## src/rtl/tpi_ctrl.sv

```systemverilog
// Bus-side controller for a 6523-style TPI: register decode, port strobes, read-back, IRQ/CA/CB.
// Latency: strobes combinational in the fire cycle; data_out, ILR, irq registered one clock later.
// Backpressure: none; one access per cs rising edge. `TPI_IRQ_PRIORITY_EN enables CR[1] priority AIR reads.
module tpi_ctrl #(
    parameter int PULSE_LEN   = 4,
    parameter int SYNC_STAGES = 2
) (
    input  logic       clock,
    input  logic       reset,
    input  logic       cs,
    input  logic       rw,
    input  logic [2:0] rs,
    input  logic [7:0] data_in,
    output logic [7:0] data_out,
    output logic       we_ddr_a,
    output logic       we_ddr_b,
    output logic       we_ddr_c,
    output logic       we_port_a,
    output logic       we_port_b,
    output logic       we_port_c,
    input  logic [7:0] ddr_a,
    input  logic [7:0] ddr_b,
    input  logic [7:0] ddr_c,
    input  logic [7:0] port_a,
    input  logic [7:0] port_b,
    input  logic [7:0] port_c,
    input  logic [7:0] pins_a,
    input  logic [7:0] pins_b,
    input  logic [7:0] pins_c,
    output logic       mc,
    output logic       irq,
    output logic       ca,
    output logic       cb
);
    localparam logic [2:0] RS_PRA = 3'd0, RS_PRB = 3'd1, RS_PRC = 3'd2, RS_DDRA = 3'd3,
                           RS_DDRB = 3'd4, RS_DDRC = 3'd5, RS_CR = 3'd6, RS_AIR = 3'd7;

    logic       cs_d;
    logic       fire;
    logic       pra_acc;
    logic       prb_acc;
    logic [7:0] cr;
    logic [7:0] cr_wdat;
    logic [4:0] ilr;
    logic [4:0] ilr_nxt;
    logic [4:0] pend;
    logic [4:0] air_val;
    logic [4:0] air_clr;
    logic [4:0] fall;
    logic [4:0] sync_q [SYNC_STAGES];
    logic [4:0] sync_prev;
    logic       hs_low;
    logic [3:0] cnt;
    logic       irq_q;
    logic [7:0] rd_dat;

    always_comb begin
        fire    = cs & ~cs_d & ~reset;
        pra_acc = fire && (rs == RS_PRA);
        prb_acc = fire && (rs == RS_PRB);

        we_port_a = fire & ~rw & (rs == RS_PRA);
        we_port_b = fire & ~rw & (rs == RS_PRB);
        we_port_c = fire & ~rw & (rs == RS_PRC);
        we_ddr_a  = fire & ~rw & (rs == RS_DDRA);
        we_ddr_b  = fire & ~rw & (rs == RS_DDRB);
        we_ddr_c  = fire & ~rw & (rs == RS_DDRC);

        mc      = cr[0];
        cr_wdat = data_in;
`ifndef TPI_IRQ_PRIORITY_EN
        cr_wdat[1] = 1'b0;
`endif

        pend    = ilr & ddr_c[4:0];
        air_val = pend;
`ifdef TPI_IRQ_PRIORITY_EN
        // Later iterations overwrite earlier ones, so the highest pending index wins.
        if (cr[1]) begin
            air_val = '0;
            for (int i = 0; i < 5; i++) begin
                if (pend[i]) air_val = 5'b00001 << i;
            end
        end
`endif
        air_clr = (fire && rw && (rs == RS_AIR)) ? air_val : 5'b0;
        fall    = sync_prev & ~sync_q[SYNC_STAGES-1];
        // A new edge is OR'd in after the clear so a coincident set is never lost.
        ilr_nxt = mc ? ((ilr & ~air_clr) | fall) : 5'b0;

        ca = 1'b1;
        cb = 1'b1;
        if (mc) begin
            ca = cr[5] ? ~(hs_low | pra_acc) : cr[4];
            cb = cr[7] ? (cnt == 4'd0) : cr[6];
        end
        irq = irq_q;

        rd_dat = 8'h00;
        case (rs)
            RS_PRA:  rd_dat = (port_a & ddr_a) | (pins_a & ~ddr_a);
            RS_PRB:  rd_dat = (port_b & ddr_b) | (pins_b & ~ddr_b);
            RS_PRC:  rd_dat = mc ? {cb, ca, ~irq_q, ilr}
                                 : ((port_c & ddr_c) | (pins_c & ~ddr_c));
            RS_DDRA: rd_dat = ddr_a;
            RS_DDRB: rd_dat = ddr_b;
            RS_DDRC: rd_dat = ddr_c;
            RS_CR:   rd_dat = cr;
            RS_AIR:  rd_dat = {3'b000, air_val};
            default: rd_dat = 8'h00;
        endcase
    end

    always_ff @(posedge clock) begin
        if (reset) begin
            cs_d      <= 1'b0;
            cr        <= 8'h00;
            ilr       <= 5'b0;
            irq_q     <= 1'b0;
            data_out  <= 8'h00;
            hs_low    <= 1'b0;
            cnt       <= 4'd0;
            sync_prev <= 5'h1f;
            for (int i = 0; i < SYNC_STAGES; i++) sync_q[i] <= 5'h1f;
        end else begin
            cs_d      <= cs;
            sync_q[0] <= pins_c[4:0];
            for (int i = 1; i < SYNC_STAGES; i++) sync_q[i] <= sync_q[i-1];
            sync_prev <= sync_q[SYNC_STAGES-1];

            if (fire && !rw && (rs == RS_CR)) cr <= cr_wdat;
            if (fire && rw) data_out <= rd_dat;

            ilr   <= ilr_nxt;
            irq_q <= |(ilr_nxt & ddr_c[4:0]);

            // Handshake: a PRA access outranks a simultaneous PC3 falling edge.
            if (!mc || !cr[5])   hs_low <= 1'b0;
            else if (pra_acc)    hs_low <= 1'b1;
            else if (fall[3])    hs_low <= 1'b0;

            if (!mc || !cr[7])   cnt <= 4'd0;
            else if (prb_acc)    cnt <= 4'(PULSE_LEN);
            else if (cnt != 4'd0) cnt <= cnt - 4'd1;
        end
    end
endmodule

```

## config.mk

```make
export PLATFORM = asap7
export DESIGN_NAME = tpi_ctrl
export DESIGN_NICKNAME = d
export VERILOG_FILES = /design/src/rtl/tpi_ctrl.sv
export SDC_FILE = /design/constraint.sdc
export NUM_CORES = 1
export LEC_CHECK = 0
export BUFFER_PORTS_ARGS = -buffer_cell BUFx2_ASAP7_75t_R
export CAP_MARGIN = 20
export CORE_ASPECT_RATIO = 0.6
export CORE_MARGIN = 1
export CORE_UTILIZATION = 52
export CORNER = BC
export DETAILED_ROUTE_END_ITERATION = 10
export PLACE_DENSITY = 0.85
export SYNTH_ARGS = -nofsm -noshare
export SYNTH_HDL_FRONTEND = slang
export SYNTH_SLANG_ARGS = --single-unit
```

## constraint.sdc

```tcl
# times in ps, capacitances in fF
create_clock -name clock -period 178 [get_ports clock]
set_input_delay 26.7 -clock clock [delete_from_list [all_inputs] [get_ports clock]]
set_output_delay 26.7 -clock clock [all_outputs]
set_load 1 [all_outputs]
```

## asap7_excerpts/config.mk

```make
# Some lines of asap7/config.mk
# A value set with ?= is a default, which the design's own settings replace.
export DONT_USE_CELLS          = *x1p*_ASAP7* *xp*_ASAP7*
export DONT_USE_CELLS          += SDF* ICG*
export MIN_ROUTING_LAYER       ?= M2
export MIN_CLK_ROUTING_LAYER   ?= M4
export MAX_ROUTING_LAYER       ?= M7
```

## asap7_excerpts/tech.lef

```lef
# Some lines of asap7/lef/asap7_tech_1x_201209.lef
LAYER M2
  TYPE ROUTING ;
  DIRECTION HORIZONTAL ;
  WIDTH 0.018 ;
  PITCH 0.045 0.036 ;
END M2
LAYER M3
  TYPE ROUTING ;
  DIRECTION VERTICAL ;
  PITCH 0.036 ;
  WIDTH 0.018 ;
END M3
LAYER M4
  TYPE ROUTING ;
  DIRECTION HORIZONTAL ;
  PITCH 0.048 ;
  WIDTH 0.024 ;
END M4
LAYER M5
  TYPE ROUTING ;
  DIRECTION VERTICAL ;
  PITCH 0.048 ;
  WIDTH 0.024 ;
END M5
LAYER M6
  TYPE ROUTING ;
  DIRECTION HORIZONTAL ;
  PITCH 0.064 ;
  WIDTH 0.032 ;
END M6
LAYER M7
  TYPE ROUTING ;
  DIRECTION VERTICAL ;
  PITCH 0.064 ;
  WIDTH 0.032 ;
  TYPE ROUTING ;
  DIRECTION VERTICAL ;
END M7
# Some lines of asap7/lef/asap7sc7p5t_28_R_1x_220121a.lef
SITE asap7sc7p5t
  CLASS CORE ;
  SIZE 0.054 BY 0.270 ;
END asap7sc7p5t
```

## asap7_excerpts/setRC.tcl

```tcl
# Some lines of asap7/setRC.tcl
# Resistance in kohm and capacitance in fF, per um of wire. Final timing uses extracted values instead.
set_layer_rc -layer M2 -resistance 4.62311E-02 -capacitance 1.84542E-01
set_layer_rc -layer M3 -resistance 3.63251E-02 -capacitance 1.53955E-01
set_layer_rc -layer M4 -resistance 2.03083E-02 -capacitance 1.89434E-01
set_layer_rc -layer M5 -resistance 1.93005E-02 -capacitance 1.71593E-01
set_layer_rc -layer M6 -resistance 1.18619E-02 -capacitance 1.76146E-01
set_layer_rc -layer M7 -resistance 1.25311E-02 -capacitance 1.47030E-01
set_wire_rc -signal -resistance 3.23151E-02 -capacitance 1.73323E-01
set_wire_rc -clock -resistance 5.13971E-02 -capacitance 1.44549E-01
```

## asap7_excerpts/cells.lib

```liberty
/* Excerpt of the cell library that the flow read, with its values unchanged. Cells: for some kinds
   of gate, the type with the most instances after synthesis (run 1). It also covers part of the
   worst setup path after layout (run 1). Delay tables are given for some arcs of that path, cut to
   the rows and columns near its slews and loads. All files have the units and conditions of the
   first. Everything else is left out. */
/* asap7/lib/NLDM/asap7sc7p5t_AO_RVT_FF_nldm_211120.lib.gz */
library (asap7sc7p5t_AO_RVT_FF_nldm_211120) {
  delay_model : table_lookup;
  capacitive_load_unit (1,ff);
  leakage_power_unit : "1pW";
  time_unit : "1ps";
  voltage_unit : "1V";
  nom_temperature : 0;
  nom_voltage : 0.77;
  operating_conditions (PVT_0P77V_0C) {
    process : 1;
    temperature : 0;
    voltage : 0.77;
  }
  cell (AO21x1_ASAP7_75t_R) {
    area : 0.08748;
    leakage_power () {
      value : 82.0151;
    }
    pin (Y) {
      direction : output;
      function : "(A1 * A2) + (B)";
    }
    pin (A1) {
      direction : input;
      capacitance : 0.620008;
    }
    pin (A2) {
      direction : input;
      capacitance : 0.634173;
    }
    pin (B) {
      direction : input;
      capacitance : 0.634463;
    }
  }
}
/* asap7/lib/NLDM/asap7sc7p5t_INVBUF_RVT_FF_nldm_220122.lib.gz */
library (asap7sc7p5t_INVBUF_RVT_FF_nldm_211120) {
  lu_table_template (delay_template_7x7_x1) {
    variable_1 : input_net_transition;
    variable_2 : total_output_net_capacitance;
  }
  cell (BUFx3_ASAP7_75t_R) {
    area : 0.08748;
    pin (Y) {
      direction : output;
      function : "A";
      timing () {
        related_pin : "A";
        timing_sense : positive_unate;
        timing_type : combinational;
        cell_rise (delay_template_7x7_x1) {
          index_1 ("10, 20, 40, 80");
          index_2 ("1.44, 2.88, 5.76");
          values ( \
            "13.1278, 14.7776, 17.6644", \
            "15.8255, 17.495, 20.3944", \
            "19.397, 21.1285, 24.0605", \
            "24.01, 25.8579, 28.8689" \
          );
        }
      }
    }
    pin (A) {
      direction : input;
      capacitance : 0.693513;
    }
  }
  cell (INVx1_ASAP7_75t_R) {
    area : 0.04374;
    leakage_power () {
      value : 32.6162;
    }
    pin (Y) {
      direction : output;
      function : "!A";
    }
    pin (A) {
      direction : input;
      capacitance : 0.683716;
    }
  }
}
/* asap7/lib/NLDM/asap7sc7p5t_SIMPLE_RVT_FF_nldm_211120.lib.gz */
library (asap7sc7p5t_SIMPLE_RVT_FF_nldm_250407) {
  lu_table_template (delay_template_7x7) {
    variable_1 : input_net_transition;
    variable_2 : total_output_net_capacitance;
  }
  cell (AND2x2_ASAP7_75t_R) {
    area : 0.08748;
    cell_leakage_power : 91.3895;
    leakage_power () {
      value : 91.3895;
    }
    pin (Y) {
      direction : output;
      function : "(A * B)";
    }
    pin (A) {
      direction : input;
      capacitance : 0.565527;
    }
    pin (B) {
      direction : input;
      capacitance : 0.577011;
    }
  }
  cell (AND3x1_ASAP7_75t_R) {
    area : 0.08748;
    pin (Y) {
      direction : output;
      function : "(A * B * C)";
      timing () {
        related_pin : "B";
        timing_sense : positive_unate;
        timing_type : combinational;
        cell_rise (delay_template_7x7) {
          index_1 ("10, 20");
          index_2 ("0.72, 1.44");
          values ( \
            "17.7186, 20.3156", \
            "19.5793, 22.1907" \
          );
        }
      }
    }
    pin (A) {
      direction : input;
      capacitance : 0.653322;
    }
    pin (B) {
      direction : input;
      capacitance : 0.612447;
    }
    pin (C) {
      direction : input;
      capacitance : 0.645417;
    }
  }
  cell (AND4x1_ASAP7_75t_R) {
    area : 0.10206;
    pin (Y) {
      direction : output;
      function : "(A * B * C * D)";
      timing () {
        related_pin : "A";
        timing_sense : positive_unate;
        timing_type : combinational;
        cell_rise (delay_template_7x7) {
          index_1 ("5, 10");
          index_2 ("1.44, 2.88, 5.76");
          values ( \
            "21.9196, 26.763, 35.1599", \
            "23.0759, 27.9072, 36.3079" \
          );
        }
      }
    }
    pin (A) {
      direction : input;
      capacitance : 0.65759;
    }
    pin (B) {
      direction : input;
      capacitance : 0.613859;
    }
    pin (C) {
      direction : input;
      capacitance : 0.612111;
    }
    pin (D) {
      direction : input;
      capacitance : 0.630056;
    }
  }
  cell (NAND2x1_ASAP7_75t_R) {
    area : 0.08748;
    cell_leakage_power : 73.0228;
    leakage_power () {
      value : 73.0228;
    }
    pin (Y) {
      direction : output;
      function : "(!A) + (!B)";
    }
    pin (A) {
      direction : input;
      capacitance : 1.07898;
    }
    pin (B) {
      direction : input;
      capacitance : 1.08055;
    }
  }
}
/* asap7/lib/NLDM/asap7sc7p5t_SEQ_RVT_FF_nldm_220123.lib */
library (asap7sc7p5t_SEQ_RVT_FF_nldm_220123) {
  lu_table_template (delay_template_7x7) {
    variable_1 : input_net_transition;
    variable_2 : total_output_net_capacitance;
  }
  cell (DFFHQNx1_ASAP7_75t_R) {
    area : 0.2916;
    leakage_power () {
      value : 150.698;
    }
    pin (QN) {
      direction : output;
      function : "IQN";
      timing () {
        related_pin : "CLK";
        timing_sense : non_unate;
        timing_type : rising_edge;
        cell_rise (delay_template_7x7) {
          index_1 ("10, 20");
          index_2 ("1.44, 2.88");
          values ( \
            "38.6193, 44.0722", \
            "41.225, 46.6707" \
          );
        }
      }
    }
    pin (CLK) {
      direction : input;
      capacitance : 0.52201;
    }
    pin (D) {
      direction : input;
      capacitance : 0.62135;
    }
    ff (IQN,IQNN) {
      clocked_on : "CLK";
      next_state : "!D";
    }
  }
}
```

# The excerpt's cells in the synthesized netlist (run 1)
synth_cells_by_type:
  columns: ["cell", "n", "area_um2"]
  rows:
  - ["INVx1", 58, 2.537]
  - ["DFFHQNx1", 42, 12.247]
  - ["AO21x1", 37, 3.237]
  - ["NAND2x1", 30, 2.624]
  - ["AND2x2", 28, 2.449]
  - ["AND3x1", 14, 1.225]
  - ["AND4x1", 6, 0.612]
  - ["types not in the excerpt (23)", 121, 13.895]
  - ["all cells", 336, 38.827]

# Cell delays on the worst setup path of the routed design (run 1)
# With extracted wires. A load is pins plus wire; the timer also models wire resistance, so a delay can differ from the table's value at that load.
layout_launch:
  path_type: "reg-to-output"
  launch_clock_arrival_ps: 41.5
layout_arcs:
  columns: ["cell", "arc", "edge_in_out", "wire_delay_in_ps", "input_slew_ps", "fanout", "load_fF", "cell_delay_ps"]
  rows:
  - ["DFFHQNx1", "CLK -> QN", "rise -> rise", 0.0, 18.0, 2, 1.48, 40.8]
  - ["BUFx3", "A -> Y", "rise -> rise", 0.1, 17.4, 2, 1.53, 15.2]
  - ["AND4x1", "A -> Y", "rise -> rise", 0.1, 6.7, 3, 2.83, 26.9]
  - ["BUFx3", "A -> Y", "rise -> rise", 0.2, 23.2, 4, 3.39, 18.4]
  - ["AND3x1", "B -> Y", "rise -> rise", 0.4, 10.7, 1, 1.21, 19.5]
  - ["BUFx3", "A -> Y", "rise -> rise", 0.2, 12.1, 1, 1.11, 13.3]
layout_path_end:
  arrival_time_ps: 176.8
  t_required_ps: 151.3
  path_slack_ps: -25.5

==> results of run 1 <==
what timing repair did:
action,4_1_cts,5_1_grt
setup buffers,7,2
pin swaps,3,0
resized for setup,8,0
hold endpoints to repair,5,0
endpoints found under the setup margin,8,8
hold buffers,5,0
power by group through the flow:
| stage | registers [uW] | logic (uW) | clock network [uW] |
|---|---|---|---|
| final | 368 | 188 | 244 |
| after global routing | 368 | 195 | 253 |
| after CTS | 368 | 186 | 243 |
| after detailed placement | 382 | 181 | 0 |
| after global placement | 381 | 179 | 0 |
| after floorplan | 381 | 102 | 0 |
metrics by stage:
stage	std cells	power, uW	setup WS (ps)	setup TNS [ps]
floorplan	336	483	13.4	0
global placement	501	560	5.06	0
detailed placement	501	562	3.97	0
CTS	521	798	-23.1	-113
global route	523	816	-29.2	-158
finish	523	800	-25.5	-126
critical path, delay by kind of cell, from the launching register on:
family | cells | cell delay [ps]
buffers and inverters | 3 | 47
DFF | 1 | 41
and+or+nand+nor | 2 | 46
worst paths after layout:
check,start,endpoint
worst max-delay path,cs_d,we_ddr_a
worst min-delay path,cs,cs_d
worst max register to register,cs_d,cr[4]
worst min register to register,sync_q[0][1],sync_q[0][6]
cells in the final DEF (no fill, tap or decap), types with 2 or more instances in the layout:
cell type	count
OAI22x1	2
AND3x1	14
BUFx4	5
OA21x2	17
BUFx2	102
AO33x2	2
OR4x1	4
AOI211x1	6
NOR2x1	6
OAI21x1	2
OR3x1	5
BUFx3	42
AO221x1	5
NAND2x1	30
AOI21x1	8
AO22x1	4
AND4x1	6
DFFHQNx1	41
OA31x2	3
OA211x2	17
AND2x2	28
INVx1	58
OR2x2	10
AO32x1	7
BUFx6f	2
AOI22x1	3
AO21x1	37
area by class of cell:
| type | count | area (um^2) |
|---|---|---|
| clock buffer | 8 | 0.933 |
| inverter | 58 | 2.54 |
| fill | 382 | 20.6 |
| timing repair buffer | 145 | 11.3 |
| multi-input combinational | 222 | 23.0 |
| sequential | 42 | 12.3 |
| tap | 48 | 1.40 |
cells by family (layout without fill, tap and decap cells):
kind of cell    Yosys count  in the layout
xor+xnor                  1              1
flops                    42             42
simple gates            106            106
compound gates          115            115
buf+inv                  72            211
routing by layer:
| metal | share of wire, % | up-vias | routed length [um] | global-route usage, % |
|---|---|---|---|---|
| M1 | - | 1440 | - | - |
| M7 | 0 | - | 0 | 0 |
| M3 | 40 | 378 | 418 | 18.7 |
| M4 | 18 | 44 | 187 | 5.21 |
| M2 | 38 | 1829 | 399 | 27.5 |
| M5 | 3.5 | 0 | 36 | 2.88 |
| M6 | 0 | 0 | 0 | 0 |
sequential cells by signal, indices dropped and copies added (netlist names):
signal and count:
ilr 5, data_out 8, cnt 4, hs_low 1, cs_d 1, sync_prev 5, cr 7, sync_q 10
irq 1
==> impl_metrics.env, run 1 <==
export IMPL_p_sw_share_pct=26.0
export IMPL_cts_buffers=5
export IMPL_clk_root_buffer_cell="BUFx4"
export IMPL_post_route_min_period_ps=203
export IMPL_finalSetupViolCount=8
export IMPL_pwr_share_comb_pct=23.5
export IMPL_fmax_ghz=4.91
export IMPL_via_per_inst=7.06
export IMPL_drt_first_iter_violations=74
export IMPL_drive_above_1_share_pct=49.3
export IMPL_hold_class="in2reg"
export IMPL_synth_seq_cells=42
export IMPL_syn_instance_count=336
export IMPL_synth_top_area_share_pct=31.5
export IMPL_clk_pin_slew_ps=18
export IMPL_async_flop_share_pct=0
export IMPL_syn_avg_cell_area_um2=0.116
export IMPL_synthXorXnorAreaFrac_pct=0.413
export IMPL_seqPwrFrac_pct=46.0
export IMPL_start_util_pct=53.9
export IMPL_utilization_pct=71.4
export IMPL_crit_path_start_kind="flip-flop"
export IMPL_cp_slowest_cell="DFFHQNx1"
export IMPL_synth_comb_area_leader="compound AO/OA/AOI/OAI gates"
export IMPL_die_height_um=8.69
export IMPL_worst_pin_slew_ps=43.4
export IMPL_violations="setup timing"
export IMPL_die_area_um2=114
export IMPL_p_int_uw=592
export IMPL_ant_nets=0
export IMPL_cp_required_ps=151
export IMPL_insertion_delay_ps=42
export IMPL_hold_violations=0
export IMPL_p_sw_uw=208
export IMPL_numPortBuffers=103
export IMPL_clockPowerShare_pct=30.5
export IMPL_fin_crit_sh_pct=114
export IMPL_ys_seq_area_share_pct=31.5
export IMPL_ys_types=30
export IMPL_drc_errors=0
export IMPL_final_area_um2=51.5
export IMPL_place_area_um2=49.3
export IMPL_syn_area_um2=38.8
export IMPL_crit_top_cell="BUFx3"
export IMPL_dr_pass1_iters=4
export IMPL_p_leak_uw=0.0341
export IMPL_htreeDepth=2
export IMPL_slowest_delay_ps=41
export IMPL_hold_worst_slack_ps=0.846
export IMPL_drv_cap=0
export IMPL_slew_viol_final=0
export IMPL_grt_pass1_wl_um=1640
export IMPL_vias=3691
export IMPL_path_cells="BUFx3, AND4x1, BUFx3, AND3x1, BUFx3"
export IMPL_clock_sinks=42
export IMPL_grt_usage_pct=11.1
export IMPL_syn_num_nets=423
export IMPL_critPathMaxFanout=4
export IMPL_yosys_area_share_simple_pct=24.6
export IMPL_core_area_um2=72.1
export IMPL_setup_slack_ps=-25.5
export IMPL_fin_skew_ps=2.11
export IMPL_grt_start_max_net_pins=16
export IMPL_diodes=0
export IMPL_hold_depth=2
export IMPL_synth_area_top_cells="DFFHQNx1 32%, AO21x1 8.3%, NAND2x1 6.8%, INVx1 6.5%, AND2x2 6.3%"
export IMPL_cts_buffer_depth=2
export IMPL_ioPinCount=105
export IMPL_cts_tree="done"
export IMPL_synth_compound_area_share_pct=34.3
export IMPL_rows=24
export IMPL_crit_arrival_ps=177
export IMPL_grt_setup_unrepaired="yes"
export IMPL_gp_congestion=0.549
export IMPL_die_x_um=13.2
export IMPL_yosys_warnings=1
export IMPL_ys_flop_type="DFFHQNx1"
export IMPL_finalWirelength_um=1040
export IMPL_slew_limit_headroom_pct=86.4
export IMPL_ff2ff_setup_slack_ps=12
export IMPL_worstSetupPathType="reg2out"
export IMPL_finalNetCount=561
export IMPL_yosysTopAreaCell="DFFHQNx1"
export IMPL_routedWlPerCell_um=1.99
export IMPL_synthTopCellsByCount="58 x INVx1, 42 x DFFHQNx1, 37 x AO21x1"
export IMPL_r2r_cells=7
export IMPL_power_density_nw_per_um2=15500
export IMPL_endpoint_kind="output port"
export IMPL_synth_adder_area_share_pct=0
export IMPL_grt_pass1_vias=3378
export IMPL_outcome="complete, but fails checks"
export IMPL_area_growth_pct=32.6
export IMPL_vdd_drop_max_mv=6.45
export IMPL_hpwl_um=836
export IMPL_yosysMostFrequentCell="INVx1"
export IMPL_grt_overflow=0
No activity file was read; power rests on OpenSTA's default activity.
==> run 2: changes to the inputs <==
==> config.mk (replaced) <==
export PLATFORM = asap7
export DESIGN_NAME = tpi_ctrl
export DESIGN_NICKNAME = d
export VERILOG_FILES = /design/src/rtl/tpi_ctrl.sv
export SDC_FILE = /design/constraint.sdc
export NUM_CORES = 1
export LEC_CHECK = 0
export ABC_AREA = 1
export CAP_MARGIN = 20
export CORE_ASPECT_RATIO = 0.6
export CORE_MARGIN = 1
export CORE_UTILIZATION = 56
export CORNER = BC
export DETAILED_ROUTE_END_ITERATION = 10
export DONT_BUFFER_PORTS = 1
export PLACE_DENSITY = 0.77
export SYNTH_ARGS = -nofsm -noshare
export SYNTH_HDL_FRONTEND = slang
export SYNTH_SLANG_ARGS = --single-unit
==> impl_metrics.env, run 2 <==
export IMPL_outcome="complete, but fails checks"
export IMPL_violations="setup timing"
export IMPL_fin_cells=440
export IMPL_hold_worst_slack_ps=0.557
export IMPL_drv_cap=0
export IMPL_vias=3106
export IMPL_async_flop_share_pct=0
export IMPL_fin_skew_ps=2.14
export IMPL_crit_arrival_ps=156
export IMPL_p_leak_uw=0.0285
export IMPL_endpoint_kind="output port"
export IMPL_nFillCells=379
export IMPL_finalSetupViolCount=1
export IMPL_ys_types=33
export IMPL_drt_first_iter_violations=57
export IMPL_grt_pass1_wl_um=1400
export IMPL_numPortBuffers=0
export IMPL_drc_errors=0
export IMPL_clk_root_buffer_cell="BUFx4"
export IMPL_finalWirelength_um=878
export IMPL_ys_seq_area_share_pct=30.8
export IMPL_die_x_um=12.9
export IMPL_pwr_share_comb_pct=16.8
export IMPL_critPathMaxFanout=2
export IMPL_syn_instance_count=354
export IMPL_p_sw_share_pct=24.7
export IMPL_synth_area_top_cells="DFFHQNx1 31%, NAND2x1 12%, AO21x1 8.4%, INVx1 7.2%, AOI21x1 6.5%"
export IMPL_grt_setup_unrepaired="yes"
export IMPL_cp_required_ps=151
export IMPL_fin_crit_sh_pct=103
export IMPL_insertion_delay_ps=42
export IMPL_regMostFlops="sync_q"
export IMPL_ys_flop_type="DFFHQNx1"
export IMPL_power_density_nw_per_um2=16800
export IMPL_clockPowerShare_pct=34.2
export IMPL_place_area_um2=40.7
export IMPL_drive_above_1_share_pct=27.9
export IMPL_die_area_um2=110
export IMPL_syn_num_nets=441
export IMPL_synth_seq_cells=42
export IMPL_grt_usage_pct=10.3
export IMPL_core_area_um2=67.1
export IMPL_yosys_warnings=1
export IMPL_setup_slack_ps=-4.67
export IMPL_synthTopCellsByCount="65 x INVx1, 56 x NAND2x1, 42 x DFFHQNx1"
export IMPL_routedWlPerCell_um=2.00
export IMPL_slew_viol_final=0
export IMPL_via_per_inst=7.06
export IMPL_yosysMostFrequentCell="INVx1"
export IMPL_syn_area_um2=39.7
export IMPL_post_route_min_period_ps=183
export IMPL_cts_tree="done"
export IMPL_yosysTopAreaCell="DFFHQNx1"
export IMPL_diodes=0
export IMPL_gp_congestion=0.560
export IMPL_ioPinCount=105
export IMPL_grt_pass1_vias=3091
export IMPL_utilization_pct=66.8
export IMPL_seqPwrFrac_pct=49.1
export IMPL_grt_overflow=0
export IMPL_power_uw=752
export IMPL_layout_common_cells="64 x INVx1, 56 x NAND2x1, 42 x DFFHQNx1, 37 x AO21x1, 29 x BUFx2"
export IMPL_worstSetupPathType="reg2out"
export IMPL_layout_commonest_cell="INVx1"
export IMPL_synth_top_area_share_pct=30.8
export IMPL_finalNetCount=481
export IMPL_dr_pass1_iters=4
export IMPL_cts_buffer_depth=2
export IMPL_grt_start_max_net_pins=24
export IMPL_dp_cells=396
export IMPL_hpwl_um=703
export IMPL_p_int_uw=567
export IMPL_worst_pin_slew_ps=64.9
export IMPL_slew_limit_headroom_pct=79.7
export IMPL_syn_avg_cell_area_um2=0.112
export IMPL_htreeDepth=2
export IMPL_vdd_drop_max_mv=10.7
export IMPL_largest_reg_flops=10
export IMPL_cts_buffers=5
export IMPL_p_sw_uw=186
export IMPL_fmax_ghz=5.47
export IMPL_top_regs="sync_q: 10 flops, data_out: 8 flops, cr: 7 flops"
export IMPL_ant_nets=0
export IMPL_clk_pin_slew_ps=18
export IMPL_final_area_um2=44.8
export IMPL_start_util_pct=59.3
export IMPL_clock_sinks=42
export IMPL_rows=23
export IMPL_hold_class="in2reg"
export IMPL_hold_violations=0
export IMPL_die_height_um=8.53
export IMPL_area_growth_pct=12.7
export IMPL_crit_path_start_kind="flip-flop"
-- run 2: final cells by class --
type | instances | area [um^2] | share of cell area (%)
inverter | 69 | 3.12 | 6.96
timing repair buffer | 45 | 3.63 | 8.10
multi-input combinational | 231 | 23.5 | 52.4
sequential | 42 | 12.2 | 27.3
tap | 46 | 1.34 | 2.99
clock buffer | 7 | 0.977 | 2.18
-- run 2: what timing repair did --
item / in CTS / in global routing
endpoints found under the hold margin: 29 / 0
hold buffers: 29 / 0
setup buffers: 6 / 2
cloned: 0 / 0
pin swaps: 3 / 4
endpoints found under the setup margin: 7 / 8
resized for setup: 3 / 4
-- run 2: worst paths after layout --
path         slack [ps]  cells after the start           end         start
max                  -5                      5            cb        cnt[1]
min                 0.6                      3        ilr[2]      ddr_c[2]
max reg2reg           5                      7   data_out[3]          cs_d
min reg2reg          30                      1  sync_q[0][5]  sync_q[0][0]
-- run 2: logic make-up after synthesis --
family	synth area share, %
simple gates	28.3
compound gates	30.0
buf+inv	10.5
flops	30.8
xor+xnor	0.404
-- run 2: power groups by stage --
| stage | registers, uW | clock network (uW) | logic (uW) |
|---|---|---|---|
| floorplan | 382 | 0 | 101 |
| global placement | 382 | 0 | 104 |
| detailed placement | 382 | 0 | 105 |
| CTS | 369 | 259 | 124 |
| global route | 369 | 269 | 132 |
| finish | 369 | 257 | 126 |
-- run 2: metal layers --
| metal | vias up | wire [um] | GRT usage [%] |
|---|---|---|---|
| M2 | 1565 | 323 | 23.2 |
| M1 | 1220 | - | - |
| M3 | 257 | 347 | 17.6 |
| M4 | 64 | 148 | 5.44 |
| M7 | - | 0 | 0 |
| M5 | 0 | 59 | 4.67 |
| M6 | 0 | 0 | 0 |
-- run 2: worst max-delay path, cell delays in order, from the launching register on --
cell and delay (ps):
DFFHQNx1 41, AND3x2 23, AND2x2 16, INVx2 6, OA21x2 18, NAND2x1 10
-- run 2: through the flow --
| stage | setup TNS, ps | worst slack (ps) |
|---|---|---|
| 6_report | -4.67 | -4.67 |
| 5_1_grt | -11.0 | -9.70 |
| 4_1_cts | -7.50 | -7.50 |
| 3_5_place_dp | 0 | 11.2 |
| 3_3_place_gp | 0 | 13.8 |
| 2_1_floorplan | 0 | 17.6 |
==> run 3: changes to the inputs <==
==> constraint.sdc (replaced) <==
# times in ps, capacitances in fF
create_clock -name clock -period 178 [get_ports clock]
set_input_delay 17.8 -clock clock [delete_from_list [all_inputs] [get_ports clock]]
set_output_delay 17.8 -clock clock [all_outputs]
set_load 1 [all_outputs]
==> impl_metrics.env, run 3 (synthesis gave the netlist of run 2 again) <==
export IMPL_htreeDepth=2
export IMPL_drive_above_1_share_pct=32.5
export IMPL_cts_tree="done"
export IMPL_die_area_um2=110
export IMPL_grt_setup_unrepaired="yes"
export IMPL_endpoint_kind="output port"
export IMPL_slew_viol_final=0
export IMPL_drv_cap=0
export IMPL_cts_buffer_depth=2
export IMPL_worstSetupPathType="reg2out"
export IMPL_grtUsagem2_pct=23.2
export IMPL_crit_arrival_ps=157
export IMPL_cts_buffers=5
export IMPL_ant_nets=0
export IMPL_grt_pass1_vias=3196
export IMPL_clock_sinks=42
export IMPL_core_area_um2=67.1
export IMPL_largest_reg_flops=10
export IMPL_dr_pass1_iters=4
export IMPL_grt_start_max_net_pins=24
export IMPL_cp_slowest_cell="DFFHQNx1"
export IMPL_slew_limit_headroom_pct=75.3
export IMPL_setup_slack_ps=2.96
export IMPL_hold_depth=5
export IMPL_wl_m2_um=336
export IMPL_hold_class="in2reg"
export IMPL_hold_violations=0
export IMPL_fmax_ghz=5.71
export IMPL_die_height_um=8.53
export IMPL_ioPinCount=105
export IMPL_cp_required_ps=160
export IMPL_diodes=0
export IMPL_die_x_um=12.9
export IMPL_power_uw=824
export IMPL_grt_usage_pct=10.7
export IMPL_vdd_drop_max_mv=12.5
export IMPL_gp_congestion=0.560
export IMPL_finalSetupViolCount=0
export IMPL_vias=3203
export IMPL_area_growth_pct=18.3
export IMPL_clk_root_buffer_cell="BUFx4"
export IMPL_fin_crit_sh_pct=98.3
export IMPL_hpwl_um=701
export IMPL_worst_pin_slew_ps=79.0
export IMPL_slowest_delay_ps=41
export IMPL_crit_path_start_kind="flip-flop"
export IMPL_path_cells="AND3x2, AND2x4, INVx3, OA21x2, NAND2x1"
export IMPL_insertion_delay_ps=43
export IMPL_min_to="data_out[1]"
export IMPL_r2r_cells=7
export IMPL_hold_start="ddr_a[1]"
export IMPL_finalNetCount=510
export IMPL_grt_overflow=0
export IMPL_grt_pass1_wl_um=1460
export IMPL_p_leak_uw=0.0303
export IMPL_grtUsagem3_pct=18.7
export IMPL_routedWlPerCell_um=1.94
export IMPL_top_usage_layer="M2"
export IMPL_power_density_nw_per_um2=17500
export IMPL_fin_skew_ps=2.16
export IMPL_post_route_min_period_ps=175
export IMPL_drt_first_iter_violations=62
export IMPL_via_per_inst=6.81
export IMPL_regMostFlops="sync_q"
export IMPL_critPathMaxFanout=2
export IMPL_outcome="finished clean"
export IMPL_finalWirelength_um=914
export IMPL_clk_pin_slew_ps=19
export IMPL_r2r_start="cs_d"
export IMPL_wl_m3_um=379
export IMPL_dp_slack_ps=13.9
export IMPL_wl_m4_um=141
export IMPL_rows=23
export IMPL_drc_errors=0
export IMPL_start_util_pct=59.3
export IMPL_r2r_end="data_out[5]"
export IMPL_gr_usage_m4_pct=6.06
export IMPL_nFillCells=373
export IMPL_ff2ff_setup_slack_ps=8
export IMPL_top_regs="sync_q: 10 flops, data_out: 8 flops, cr: 7 flops"
export IMPL_layout_common_cells="64 x INVx1, 60 x BUFx2, 56 x NAND2x1, 42 x DFFHQNx1, 38 x AO21x1"
export IMPL_numPortBuffers=0
export IMPL_layout_commonest_cell="INVx1"
-- run 3: metrics by stage --
step | hold slack (ps) | setup TNS [ps] | utilization (%) | instances | area [um^2]
final | 1.69 | 0 | 70.1 | 470 | 47.0
after global placement | 15.1 | 0 | 60.5 | 394 | 40.5
after floorplan | 18.4 | 0 | - | 354 | 39.7
after CTS | 0.259 | 0 | 69.6 | 467 | 46.7
after detailed placement | 15.2 | 0 | 60.5 | 394 | 40.5
after global routing | 0.309 | -1.49 | 70.1 | 470 | 47.0
-- run 3: report_power, final --
| group | total [uW] | internal (uW) | switching (uW) |
|---|---|---|---|
| Sequential | 369 | 363 | 5.24 |
| Clock | 318 | 193 | 125 |
| Combinational | 137 | 66.7 | 70.4 |
-- run 3: area by class of cell --
type | instances | area, um^2 | area share, %
clock buffer | 8 | 1.30 | 2.76
inverter | 69 | 3.13 | 6.67
multi-input combinational | 231 | 23.4 | 49.8
sequential | 42 | 12.2 | 26.0
tap | 46 | 1.34 | 2.85
timing repair buffer | 74 | 5.60 | 11.9
-- run 3: worst max-delay path by stage --
stage	from	end	slack, ps	cells after the start
after floorplan	cnt[0]	data_out[7]	18	7
after global placement	cs_d	irq	16	6
after detailed placement	cs_d	irq	14	7
after CTS	cnt[1]	cb	1	5
after global routing	cnt[0]	cb	-1	5
final	cnt[1]	cb	3	5
-- run 3: critical path, delay by kind of cell (launching register included) --
family          cells  cell delay (ps)
simple gates        3               50
flops               1               41
compound gates      1               18
buf+inv             1                5
-- run 3: metal layers --
metal,vias to the layer above,share of wire (%)
M6,0,0
M4,57,15
M7,-,0
M3,237,41
M2,1629,37
M5,0,6.2
M1,1280,-
-- run 3: repair_timing --
action / 4_1_cts / 5_1_grt
pin swaps: 2 / 3
resized for setup: 2 / 2
hold buffers: 59 / 1
hold endpoints to repair: 29 / 1
setup buffers: 6 / 2
setup endpoints to repair: 1 / 4
